===== config.mk =====
export PLATFORM = ihp-sg13g2
export DESIGN_NAME = sample_capture
export DESIGN_NICKNAME = d
export VERILOG_FILES = /design/src/rtl/sample_capture.sv
export SDC_FILE = /design/constraint.sdc
export NUM_CORES = 1
export LEC_CHECK = 0
export BUFFER_PORTS_ARGS = -buffer_cell sg13g2_buf_2
export CAP_MARGIN = 20
export CORE_MARGIN = 20
export CORE_UTILIZATION = 30
export CTS_BUF_LIST = sg13g2_buf_4 sg13g2_buf_8 sg13g2_buf_16
export DETAILED_ROUTE_END_ITERATION = 10
export PLACE_DENSITY = 0.52
export SETUP_SLACK_MARGIN = 0.05
export SYNTH_ARGS = -nofsm -noshare
export SYNTH_HDL_FRONTEND = slang
export SYNTH_SLANG_ARGS = --single-unit

===== constraint.sdc =====
create_clock -name clk -period 1.43 [get_ports clk]
set_input_delay 0.2145 -clock clk [delete_from_list [all_inputs] [get_ports clk]]
set_output_delay 0.2145 -clock clk [all_outputs]
set_load 0.03 [all_outputs]

===== src/rtl/sample_capture.sv =====
`default_nettype none
// ============================================================================
// Module      : sample_capture
// Description : WIDTH-channel synchronising sampler with a programmable tick,
//               periodic or change-only capture, and a DEPTH-entry output FIFO.
// Revision    : 1.0 - initial release
// ============================================================================
module sample_capture #(
  parameter int WIDTH = 3,
  parameter int DEPTH = 4,
  parameter int DIV_W = 8
) (
  input  logic                       clk,
  input  logic                       rst,
  input  logic [WIDTH-1:0]           in_data,
  input  logic                       enable,
  input  logic [DIV_W-1:0]           div,
  input  logic                       mode,
  input  logic                       clr_ovf,
  output logic [WIDTH-1:0]           out_data,
  output logic                       out_valid,
  input  logic                       out_ready,
  output logic [$clog2(DEPTH):0]     count,
  output logic                       overflow
);

  localparam int c_ptr_w = $clog2(DEPTH);
  localparam int c_cnt_w = c_ptr_w + 1;
  localparam logic [c_cnt_w-1:0] c_depth = c_cnt_w'(DEPTH);

  logic [WIDTH-1:0]   r_sync1;
  logic [WIDTH-1:0]   r_sync;
  logic [DIV_W-1:0]   r_cnt;
  logic [WIDTH-1:0]   r_last;
  logic               r_has_last;
  logic [WIDTH-1:0]   r_mem [DEPTH];
  logic [c_ptr_w-1:0] r_wr_ptr;
  logic [c_ptr_w-1:0] r_rd_ptr;
  logic [c_cnt_w-1:0] r_count;
  logic               r_overflow;

  logic w_tick;
  logic w_cap;
  logic w_full;
  logic w_pop;
  logic w_push;
  logic w_drop;

  assign w_tick = enable && (r_cnt == div);
  assign w_cap  = w_tick && (!mode || !r_has_last || (r_sync != r_last));
  assign w_full = (r_count == c_depth);
  assign w_pop  = out_valid && out_ready;
  // A full FIFO still accepts a word when the head leaves in the same cycle.
  assign w_push = w_cap && (!w_full || w_pop);
  assign w_drop = w_cap && w_full && !w_pop;

  always_ff @(posedge clk or posedge rst) begin
    if (rst) begin
      r_sync1 <= '0;
      r_sync  <= '0;
    end else begin
      r_sync1 <= in_data;
      r_sync  <= r_sync1;
    end
  end

  // Equality-only wrap: a counter above a freshly lowered div runs to rollover.
  always_ff @(posedge clk or posedge rst) begin
    if (rst) begin
      r_cnt <= '0;
    end else if (!enable) begin
      r_cnt <= '0;
    end else if (r_cnt == div) begin
      r_cnt <= '0;
    end else begin
      r_cnt <= r_cnt + 1'b1;
    end
  end

  always_ff @(posedge clk or posedge rst) begin
    if (rst) begin
      r_last     <= '0;
      r_has_last <= 1'b0;
    end else if (!enable) begin
      r_has_last <= 1'b0;
    end else if (w_cap) begin
      r_last     <= r_sync;
      r_has_last <= 1'b1;
    end
  end

  always_ff @(posedge clk) begin
    if (w_push) begin
      r_mem[r_wr_ptr] <= r_sync;
    end
  end

  always_ff @(posedge clk or posedge rst) begin
    if (rst) begin
      r_wr_ptr <= '0;
      r_rd_ptr <= '0;
      r_count  <= '0;
    end else begin
      if (w_push) begin
        r_wr_ptr <= r_wr_ptr + 1'b1;
      end
      if (w_pop) begin
        r_rd_ptr <= r_rd_ptr + 1'b1;
      end
      case ({w_push, w_pop})
        2'b10:   r_count <= r_count + 1'b1;
        2'b01:   r_count <= r_count - 1'b1;
        default: r_count <= r_count;
      endcase
    end
  end

  always_ff @(posedge clk or posedge rst) begin
    if (rst) begin
      r_overflow <= 1'b0;
    end else if (w_drop) begin
      r_overflow <= 1'b1;
    end else if (clr_ovf) begin
      r_overflow <= 1'b0;
    end
  end

  assign out_valid = (r_count != '0);
  assign out_data  = out_valid ? r_mem[r_rd_ptr] : '0;
  assign count     = r_count;
  assign overflow  = r_overflow;

endmodule
`default_nettype wire

==> impl_metrics.py, run 1 <==
metrics = {
    "placed_design": {
        "place_area_um2": 3610,
        "dpl.hpwl_mm": 4.03,
        "gp_congestion": 0.475,
        "port_buffers": 24,
        "place_inst": 194,
        "pre_cts_ws_ns": -0.0100,
    },
    "synthesis": {
        "yosys_warnings": 1,
        "ys_ff_latch": 38,
        "synth_area_leader_cell": "dfrbpq_1",
        "synth_area_leaders": "dfrbpq_1 (58%), mux2_1 (9.0%), xor2_1 (5.4%), xnor2_1 (5.0%), mux4_1 (3.6%)",
        "syn_avg_cell_area_um2": 22.0,
        "synth_area_um2": 3220,
        "synth_ff_type": "dfrbpq_1",
        "synth_cells": 146,
        "yosysUniqueCellTypes": 25,
        "synthTopCellsByCount": "dfrbpq_1 (38), mux2_1 (16), xor2_1 (12)",
        "yosys.cell_count.top_type": "dfrbpq_1",
        "yosys.area.top_type_share_pct": 57.9,
        "seq_area_frac_synth_pct": 57.9,
    },
    "cells_and_area": {
        "design_area_um2": 3790,
        "drive_above_1_share_pct": 22.5,
        "n_antenna_cell": 0,
        "final_cells": 209,
        "final_util_pct": 37.4,
        "area_delta_synth_final_pct": 17.9,
        "nets": 226,
    },
    "floorplanning": {
        "core_area_um2": 10100,
        "die_h_um": 144,
        "pin_count": 25,
        "initial_core_util_pct": 31.7,
        "tap_cells": 0,
        "dieArea_um2": 20600,
        "die_w_um": 144,
        "rows": 26,
    },
    "worst_setup_path": {
        "cp-start-kind": "register",
        "cp.arrival_ns": 1.42,
        "cp-startpoint": "r_cnt[0]",
        "cp-end-kind": "register",
        "path_max_fanout": 5,
        "rrSetupSlack_ns": 0.11,
        "timing.rr.end": "r_mem[1][0]",
        "r2r_cells": 7,
        "path_cells": "xor2_1 > nor4_2 > nand4_1 > buf_2 > nand2b_2 > nor3_2 > mux2_1",
        "path_class": "reg2reg",
        "crit_path_max_incr_delay_ns": 0.20,
        "r2r-start": "r_cnt[0]",
        "slowest_stage": "dfrbpq_2",
        "worstPathRequired_ns": 1.54,
    },
    "clock_tree": {
        "cts_buffer_depth": 2,
        "clkLatencyLatePin_ns": 0.22,
        "htreeDepth": 3,
        "cts.sinks": 38,
        "clkTransAtPathRegs_ns": 0.04,
        "cts_tree": "done",
        "numCtsBuffers": 9,
        "cts-root-buf": "buf_4",
    },
    "power_and_ir_drop": {
        "p_leak_nw": 410,
        "seq_power_share_pct": 72.7,
        "p_switching_mw": 0.296,
        "clock_power_share_pct": 22.4,
        "power.total_mw": 2.06,
        "netSwitchingFraction_pct": 14.3,
        "peakVddDrop_v": 0.00469,
        "p_comb_share_pct": 4.9,
        "powerDensity_nw_per_um2": 544,
        "intPower_mw": 1.77,
    },
    "drt": {
        "wl_mm": 5.11,
        "avgRoutedWirePerCell_um": 24.4,
        "drc": 0,
        "vias": 1160,
        "ant_nets": 0,
        "vias_per_cell": 5.55,
        "drt-initial-drc-count": 38,
        "dr.pass1.iters": 4,
    },
    "sta": {
        "fin_skew_ns": 0.00459,
        "max_freq_mhz": 759,
        "setup_viol": 0,
        "drv_fanout": 0,
        "fin_crit_sh_pct": 92.1,
        "drv_slew": 0,
        "period_needed_ns": 1.32,
        "hold_violations": 0,
        "setup_slack_ns": 0.113,
        "slew_headroom_pct": 89.6,
        "rsz0062_at_grt": "true",
        "tightest_slew_ns": 0.261,
    },
    "global_routing": {
        "gr-total-overflow": 0,
        "grt_usage_pct": 3.62,
        "grt_first_pass_wirelength_mm": 7.78,
        "grt_max_degree": 9,
        "grt_pass1_vias": 1214,
        "antenna_found_initial": 0,
    },
    "hold_path": {
        "min_to": "r_sync1[1]",
        "hp-start": "in_data[1]",
        "whs_path_depth": 1,
        "holdCritPathClass": "in2reg",
    },
    "status": {
        "status": "completed",
    },
    "job": {
        "timing.max_cap.violations": 0,
    },
}
-- worst max-delay path, delay by kind of cell (launching register included) --
family / cells / cell delay, ns
and+or+nand+nor: 4 / 0.58
DFF: 1 / 0.20
muxes: 1 / 0.19
xor gates and xnor gates: 1 / 0.11
buffers and inverters: 1 / 0.11
-- registers in the layout, summed over array words and instances (netlist names) --
name and cells:
r_mem 12, r_cnt 8, count 3, r_last 3, r_sync1 3, r_sync 3, r_rd_ptr 2, r_wr_ptr 2
overflow 1, r_has_last 1
-- what timing repair did --
action	4_1_cts	5_1_grt
setup buffers	1	3
setup endpoints to repair	5	19
resized for setup	0	5
hold buffers	0	0
pin swaps	1	4
-- layout make-up --
class / instances / area (um^2)
fillers: 645 / 6350
flip-flops and latches: 38 / 1870
multi-input cells: 98 / 1300
repair buffers: 45 / 376
clock buffers: 9 / 131
tie cells: 12 / 87.1
inverters: 5 / 27.2
clock inverters: 2 / 10.9
-- worst max path at each step --
stage               cells past startpoint  slack [ns]          end
finish                                  7        0.11  r_mem[1][0]
global placement                        8        0.03     count[0]
CTS                                     8        0.09     count[0]
floorplan                               6        0.11  r_mem[0][0]
detailed placement                      8       -0.01     count[0]
global route                            7        0.02  r_mem[1][0]
-- through the flow --
stage                     TNS [ns]  hold slack, ns
after detailed placement   -0.0100           0.186
after global placement           0           0.184
after CTS                        0          0.0688
final                            0          0.0817
after global routing             0          0.0568
after floorplan                  0           0.184
-- power groups by stage --
| stage | clock network [mW] | registers (mW) | logic (mW) |
|---|---|---|---|
| 2_1_floorplan | 0 | 1.51 | 0.0689 |
| 3_3_place_gp | 0 | 1.52 | 0.0956 |
| 3_5_place_dp | 0 | 1.52 | 0.0984 |
| 4_1_cts | 0.483 | 1.50 | 0.0990 |
| 5_1_grt | 0.517 | 1.50 | 0.112 |
| 6_report | 0.462 | 1.50 | 0.101 |
-- logic make-up (layout without fill, tap and decap cells) --
family,after synthesis,count (layout),share of synthesized area (%)
buffers and inverters,9,61,1.80
AND/OR/NAND/NOR,48,48,14.7
flip-flops,38,38,57.9
multiplexers,19,19,12.6
AO/OA/AOI/OAI,8,8,2.43
XOR/XNOR,23,23,10.4
other,1,12,0.226
-- layer usage --
layer	wire [um]	global-route usage (%)	part of all wire [%]
Metal3	2080	5.25	41
Metal5	0	0	0
Metal2	2910	9.77	57
Metal4	115	0	2.3
-- cells in the final DEF (no fill, tap or decap), drive strengths merged, types with 6 or more instances in the layout --
| cell | count |
|---|---|
| buf | 54 |
| xnor2 | 11 |
| tiehi | 12 |
| mux2 | 16 |
| inv | 7 |
| nand2 | 8 |
| nor2 | 11 |
| nor2b | 6 |
| dfrbpq | 38 |
| xor2 | 12 |
No activity file was read; power rests on OpenSTA's default activity.
==> run 2, diff against run 1 <==
--- a/config.mk
+++ b/config.mk
@@ -7,12 +7,13 @@
 export LEC_CHECK = 0
 export BUFFER_PORTS_ARGS = -buffer_cell sg13g2_buf_2
 export CAP_MARGIN = 20
+export CORE_ASPECT_RATIO = 1.1
 export CORE_MARGIN = 20
 export CORE_UTILIZATION = 30
 export CTS_BUF_LIST = sg13g2_buf_4 sg13g2_buf_8 sg13g2_buf_16
 export DETAILED_ROUTE_END_ITERATION = 10
 export PLACE_DENSITY = 0.52
-export SETUP_SLACK_MARGIN = 0.05
+export SETUP_SLACK_MARGIN = 0.1
 export SYNTH_ARGS = -nofsm -noshare
 export SYNTH_HDL_FRONTEND = slang
 export SYNTH_SLANG_ARGS = --single-unit
==> impl_metrics.py, run 2 (synthesis results as in run 1) <==
metrics = {
    "status": {
        "status": "completed",
    },
    "floorplanning": {
        "dieArea_um2": 20600,
        "initial_core_util_pct": 30.9,
        "die_h_um": 149,
        "die_w_um": 139,
        "pin_count": 25,
        "tap_cells": 0,
        "rows": 28,
        "core_area_um2": 10400,
    },
    "drt": {
        "vias": 1190,
        "drt-initial-drc-count": 54,
        "vias_per_cell": 5.67,
        "wl_metal2_mm": 2.61,
        "wl_metal3_mm": 2.41,
        "dr.pass1.iters": 4,
        "ant_nets": 0,
        "avgRoutedWirePerCell_um": 24.1,
        "wl_mm": 5.05,
        "drc": 0,
        "metal4_length_um": 26,
    },
    "clock_tree": {
        "cts_buffer_depth": 2,
        "clkTransAtPathRegs_ns": 0.04,
        "cts-root-buf": "buf_4",
        "cts_tree": "done",
        "cts.sinks": 38,
        "clkLatencyLatePin_ns": 0.23,
        "htreeDepth": 3,
        "numCtsBuffers": 9,
    },
    "job": {
        "timing.max_cap.violations": 0,
    },
    "cells_and_area": {
        "num-fill-cells": 670,
        "multi_input_area_um2": 1300,
        "design_area_um2": 3820,
        "n_antenna_cell": 0,
        "regMostFlops": "r_mem",
        "biggestRegsByFlops": "r_mem x12, r_cnt x8",
        "final_common_cell": "dfrbpq_1",
        "final_cell_mix": "dfrbpq_1 (32), buf_2 (28), buf_1 (18)",
        "largest_reg_flops": 12,
        "seqCellArea_um2": 1870,
        "nets": 227,
        "area_delta_synth_final_pct": 18.6,
        "drive_above_1_share_pct": 24.8,
    },
    "power_and_ir_drop": {
        "p_switching_mw": 0.303,
        "netSwitchingFraction_pct": 14.6,
        "intPower_mw": 1.77,
        "p_comb_share_pct": 4.8,
        "peakVddDrop_v": 0.00330,
        "p_leak_nw": 425,
        "seq_power_share_pct": 72.4,
        "clock_power_share_pct": 22.7,
        "powerDensity_nw_per_um2": 543,
    },
    "sta": {
        "fin_crit_sh_pct": 94.3,
        "setup_viol": 0,
        "fin_skew_ns": 0.00473,
        "period_needed_ns": 1.35,
        "hold_violations": 0,
        "tightest_slew_ns": 0.237,
        "drv_fanout": 0,
        "setup_tns_ns": 0,
        "rsz0062_at_grt": "true",
        "max_freq_mhz": 742,
        "drv_slew": 0,
        "slew_headroom_pct": 90.5,
    },
    "placed_design": {
        "dpl.hpwl_mm": 3.68,
        "place_area_um2": 3600,
        "gp_congestion": 0.499,
        "port_buffers": 24,
    },
    "worst_setup_path": {
        "path_cells": "xor2_1 > nor4_2 > nand4_1 > buf_2 > nand2b_2 > nor3_2 > mux2_1",
        "path_class": "reg2reg",
        "slowest_stage": "mux2_1",
        "cp-end-kind": "register",
        "worstPathRequired_ns": 1.54,
        "crit_path_max_incr_delay_ns": 0.21,
        "cp.arrival_ns": 1.46,
        "path_delay_family": "simple AND/OR/NAND/NOR gates",
        "path_max_fanout": 4,
        "cp-start-kind": "register",
        "worst-path-buf-inv": 1,
    },
    "global_routing": {
        "grt_usage_pct": 3.69,
        "gr-total-overflow": 0,
        "antenna_found_initial": 0,
        "grt_pass1_vias": 1286,
        "grt_max_degree": 9,
        "grt_first_pass_wirelength_mm": 7.98,
    },
    "hold_path": {
        "holdCritPathClass": "in2reg",
    },
}
[run 2: cell count changes in the layout (fill, tap and decap cells not counted)]
cell	delta
dfrbpq_1	-3
dfrbpq_2	+3
buf_2	+1
nor3_1	-1
nor3_2	+1
[run 2: cell type report]
type	count	share of cell area, %
Sequential cell	38	49.1
Multi-Input combinational cell	98	34.1
Tie cell	12	2.28
Clock buffer	9	3.42
Clock inverter	2	0.285
Inverter	5	0.713
Timing Repair Buffer	46	10.1
[run 2: worst paths after layout]
| path | start | cells past startpoint | endpoint | slack (ns) |
|---|---|---|---|---|
| setup / recovery | r_cnt[7] | 7 | r_mem[0][2] | 0.08 |
| max in group asynchronous | rst | 3 | r_cnt[2] | 0.82 |
| setup reg to reg | r_cnt[7] | 7 | r_mem[0][2] | 0.08 |
| min in group asynchronous | rst | 2 | r_has_last | 0.34 |
| hold / removal | in_data[1] | 1 | r_sync1[1] | 0.07 |
| hold reg to reg | r_sync1[1] | 0 | r_sync[1] | 0.19 |
[run 2: stage by stage]
step	total power [mW]	worst slack, ns	util (%)	hold WS, ns	std cells
5_1_grt	2.13	0.0301	36.6	0.0423	210
2_1_floorplan	1.58	0.109	-	0.184	157
3_3_place_gp	1.61	0.0154	34.6	0.184	193
4_1_cts	2.09	0.0952	36.3	0.0583	208
6_report	2.07	0.0816	36.6	0.0730	210
3_5_place_dp	1.61	0.0113	34.6	0.186	193
[run 2: layer usage]
| metal | vias to the layer above | share of wire, % | global-route usage, % |
|---|---|---|---|
| Metal5 | - | 0 | 0 |
| Metal4 | 0 | 0.51 | 0 |
| Metal3 | 10 | 48 | 6.45 |
| Metal2 | 535 | 52 | 8.58 |
| Metal1 | 645 | - | - |
[run 2: what timing repair did]
action	4_1_cts	5_1_grt
pin swaps	8	0
setup buffers	4	2
resized for setup	6	5
setup endpoints to repair	6	15
hold buffers	0	0
cloned	0	0
[run 2: worst reg2reg max path, delay by kind of cell, from the launching register on]
family | cells | stage delay, ns
AND/OR/NAND/NOR | 4 | 0.62
buffers and inverters | 1 | 0.12
multiplexers | 1 | 0.21
flip-flops | 1 | 0.19
XOR/XNOR | 1 | 0.11
[run 2: power groups by stage]
stage	Clock [mW]	Sequential, mW	Combinational (mW)
6_report	0.470	1.50	0.100
5_1_grt	0.520	1.50	0.111
4_1_cts	0.487	1.50	0.0998
3_5_place_dp	0	1.52	0.0973
3_3_place_gp	0	1.52	0.0979
2_1_floorplan	0	1.51	0.0689
==> run 3, diff against run 2 <==
--- a/config.mk
+++ b/config.mk
@@ -9,10 +9,10 @@
 export CAP_MARGIN = 20
 export CORE_ASPECT_RATIO = 1.1
 export CORE_MARGIN = 20
-export CORE_UTILIZATION = 30
+export CORE_UTILIZATION = 55
 export CTS_BUF_LIST = sg13g2_buf_4 sg13g2_buf_8 sg13g2_buf_16
 export DETAILED_ROUTE_END_ITERATION = 10
-export PLACE_DENSITY = 0.52
+export PLACE_DENSITY = 0.9
 export SETUP_SLACK_MARGIN = 0.1
 export SYNTH_ARGS = -nofsm -noshare
 export SYNTH_HDL_FRONTEND = slang
==> impl_metrics.py, run 3 (synthesis results as in run 1) <==
metrics = {
    "floorplanning": {
        "initial_core_util_pct": 58.7,
        "pin_count": 25,
        "die_w_um": 113,
        "core_area_um2": 5480,
        "dieArea_um2": 13600,
        "rows": 20,
        "tap_cells": 0,
        "die_h_um": 120,
    },
    "sta": {
        "hold_violations": 0,
        "tightest_slew_ns": 0.271,
        "drv_fanout": 0,
        "setup_slack_ns": 0.0163,
        "max_freq_mhz": 707,
        "period_needed_ns": 1.41,
        "fin_crit_sh_pct": 98.9,
        "whs_ns": 0.0783,
        "rsz0062_at_grt": "true",
        "setup_viol": 0,
        "slew_headroom_pct": 89.2,
        "fin_skew_ns": 0.00401,
        "drv_slew": 0,
    },
    "hold_path": {
        "holdCritPathClass": "in2reg",
        "min_to": "r_sync1[2]",
        "whs_path_depth": 1,
        "hp-start": "in_data[2]",
    },
    "cells_and_area": {
        "biggestRegsByFlops": "r_mem x12, r_cnt x8",
        "final_common_cell": "dfrbpq_1",
        "regMostFlops": "r_mem",
        "multi_input_area_um2": 1300,
        "num-fill-cells": 232,
        "final_cells": 213,
        "final_util_pct": 70.5,
        "largest_reg_flops": 12,
        "drive_above_1_share_pct": 24.4,
        "area_delta_synth_final_pct": 20.1,
        "seqCellArea_um2": 1870,
        "final_cell_mix": "dfrbpq_1 (32), buf_2 (25), buf_1 (22)",
        "nets": 230,
        "n_antenna_cell": 0,
    },
    "power_and_ir_drop": {
        "clock_power_share_pct": 22.4,
        "p_switching_mw": 0.301,
        "power.total_mw": 2.07,
        "intPower_mw": 1.77,
        "netSwitchingFraction_pct": 14.5,
        "p_comb_share_pct": 5.1,
        "peakVddDrop_v": 0.00427,
        "p_leak_nw": 126,
        "powerDensity_nw_per_um2": 536,
        "seq_power_share_pct": 72.5,
    },
    "worst_setup_path": {
        "rrSetupSlack_ns": 0.02,
        "r2r_cells": 7,
        "crit_path_max_incr_delay_ns": 0.22,
        "path_class": "reg2reg",
        "slowest_stage": "nand4_1",
        "path_cells": "xor2_1 > nor4_2 > nand4_1 > buf_1 > nor2b_2 > and3_2 > mux2_1",
        "cp.arrival_ns": 1.51,
        "worstPathRequired_ns": 1.53,
        "timing.rr.end": "r_mem[2][1]",
        "r2r-start": "r_cnt[1]",
        "cp-start-kind": "register",
        "path_max_fanout": 4,
        "cp-end-kind": "register",
    },
    "clock_tree": {
        "numCtsBuffers": 9,
        "cts-root-buf": "buf_4",
        "clkTransAtPathRegs_ns": 0.04,
        "cts_tree": "done",
        "clkLatencyLatePin_ns": 0.22,
        "cts_buffer_depth": 2,
        "htreeDepth": 3,
        "cts.sinks": 38,
    },
    "status": {
        "status": "completed",
    },
    "drt": {
        "wl_mm": 5.53,
        "avgRoutedWirePerCell_um": 25.9,
        "dr.pass1.iters": 4,
        "wl_metal2_mm": 3.26,
        "drt-initial-drc-count": 88,
        "ant_nets": 0,
        "drc": 0,
        "vias": 1247,
        "vias_per_cell": 5.85,
        "metal4_length_um": 249,
        "wl_metal3_mm": 2.01,
    },
    "global_routing": {
        "grt_max_degree": 9,
        "grt_pass1_vias": 1289,
        "antenna_found_initial": 0,
        "grt_usage_pct": 6.08,
        "grt_first_pass_wirelength_mm": 8.60,
        "gr-total-overflow": 0,
    },
    "placed_design": {
        "place_inst": 190,
        "pre_cts_ws_ns": -0.108,
        "port_buffers": 24,
        "gp_congestion": 0.511,
        "dpl.hpwl_mm": 4.06,
    },
    "job": {
        "timing.max_cap.violations": 0,
    },
}
-- run 3: worst max-delay path by stage --
stage / endpoint / from / slack, ns / cells past startpoint
3_5_place_dp: r_mem[1][2] / div[4] / -0.11 / 7
6_report: r_mem[2][1] / r_cnt[1] / 0.02 / 7
4_1_cts: r_mem[1][2] / r_cnt[4] / 0.04 / 6
3_3_place_gp: r_mem[0][2] / div[4] / 0.02 / 7
5_1_grt: r_mem[3][1] / r_cnt[1] / -0.05 / 8
2_1_floorplan: r_mem[0][0] / r_cnt[4] / 0.11 / 6
-- run 3: layout make-up --
class,instances,area share [%]
sequential,38,48.5
multi-input combinational,98,33.7
timing repair buffer,49,11.2
clock buffer,9,3.38
tie,12,2.25
inverter,5,0.704
clock inverter,2,0.282
-- run 3: power by group through the flow --
stage               Clock (mW)  Sequential [mW]  Combinational [mW]
floorplan                    0             1.51              0.0689
global placement             0             1.52              0.0919
detailed placement           0             1.52              0.0965
CTS                      0.474             1.50               0.101
global route             0.520             1.50               0.115
finish                   0.463             1.50               0.107
-- run 3: through the flow --
step,TNS (ns),area [um^2]
after floorplan,0,3300
after global placement,0,3580
after detailed placement,-0.687,3580
after CTS,0,3800
after global routing,-0.380,3860
final,0,3860
-- run 3: worst max-delay path: cells and delay by family (launching register included) --
kind	cells	cell delay [ns]
AND/OR/NAND/NOR	4	0.67
XOR/XNOR	1	0.11
multiplexers	1	0.19
buffers and inverters	1	0.12
flip-flops	1	0.20
-- run 3: per-layer routing --
metal,vias up,global-route usage [%],part of all wire [%]
Metal4,0,0.468,4.5
Metal5,-,0,0
Metal3,39,8.16,36
Metal1,655,-,-
Metal2,553,16.9,59
-- run 3: what timing repair did --
item / 4_1_cts / 5_1_grt
resized for setup: 7 / 5
pin swaps: 7 / 6
setup buffers: 9 / 3
setup endpoints to repair: 19 / 20
hold buffers: 0 / 0
hold endpoints to repair: 0 / 0
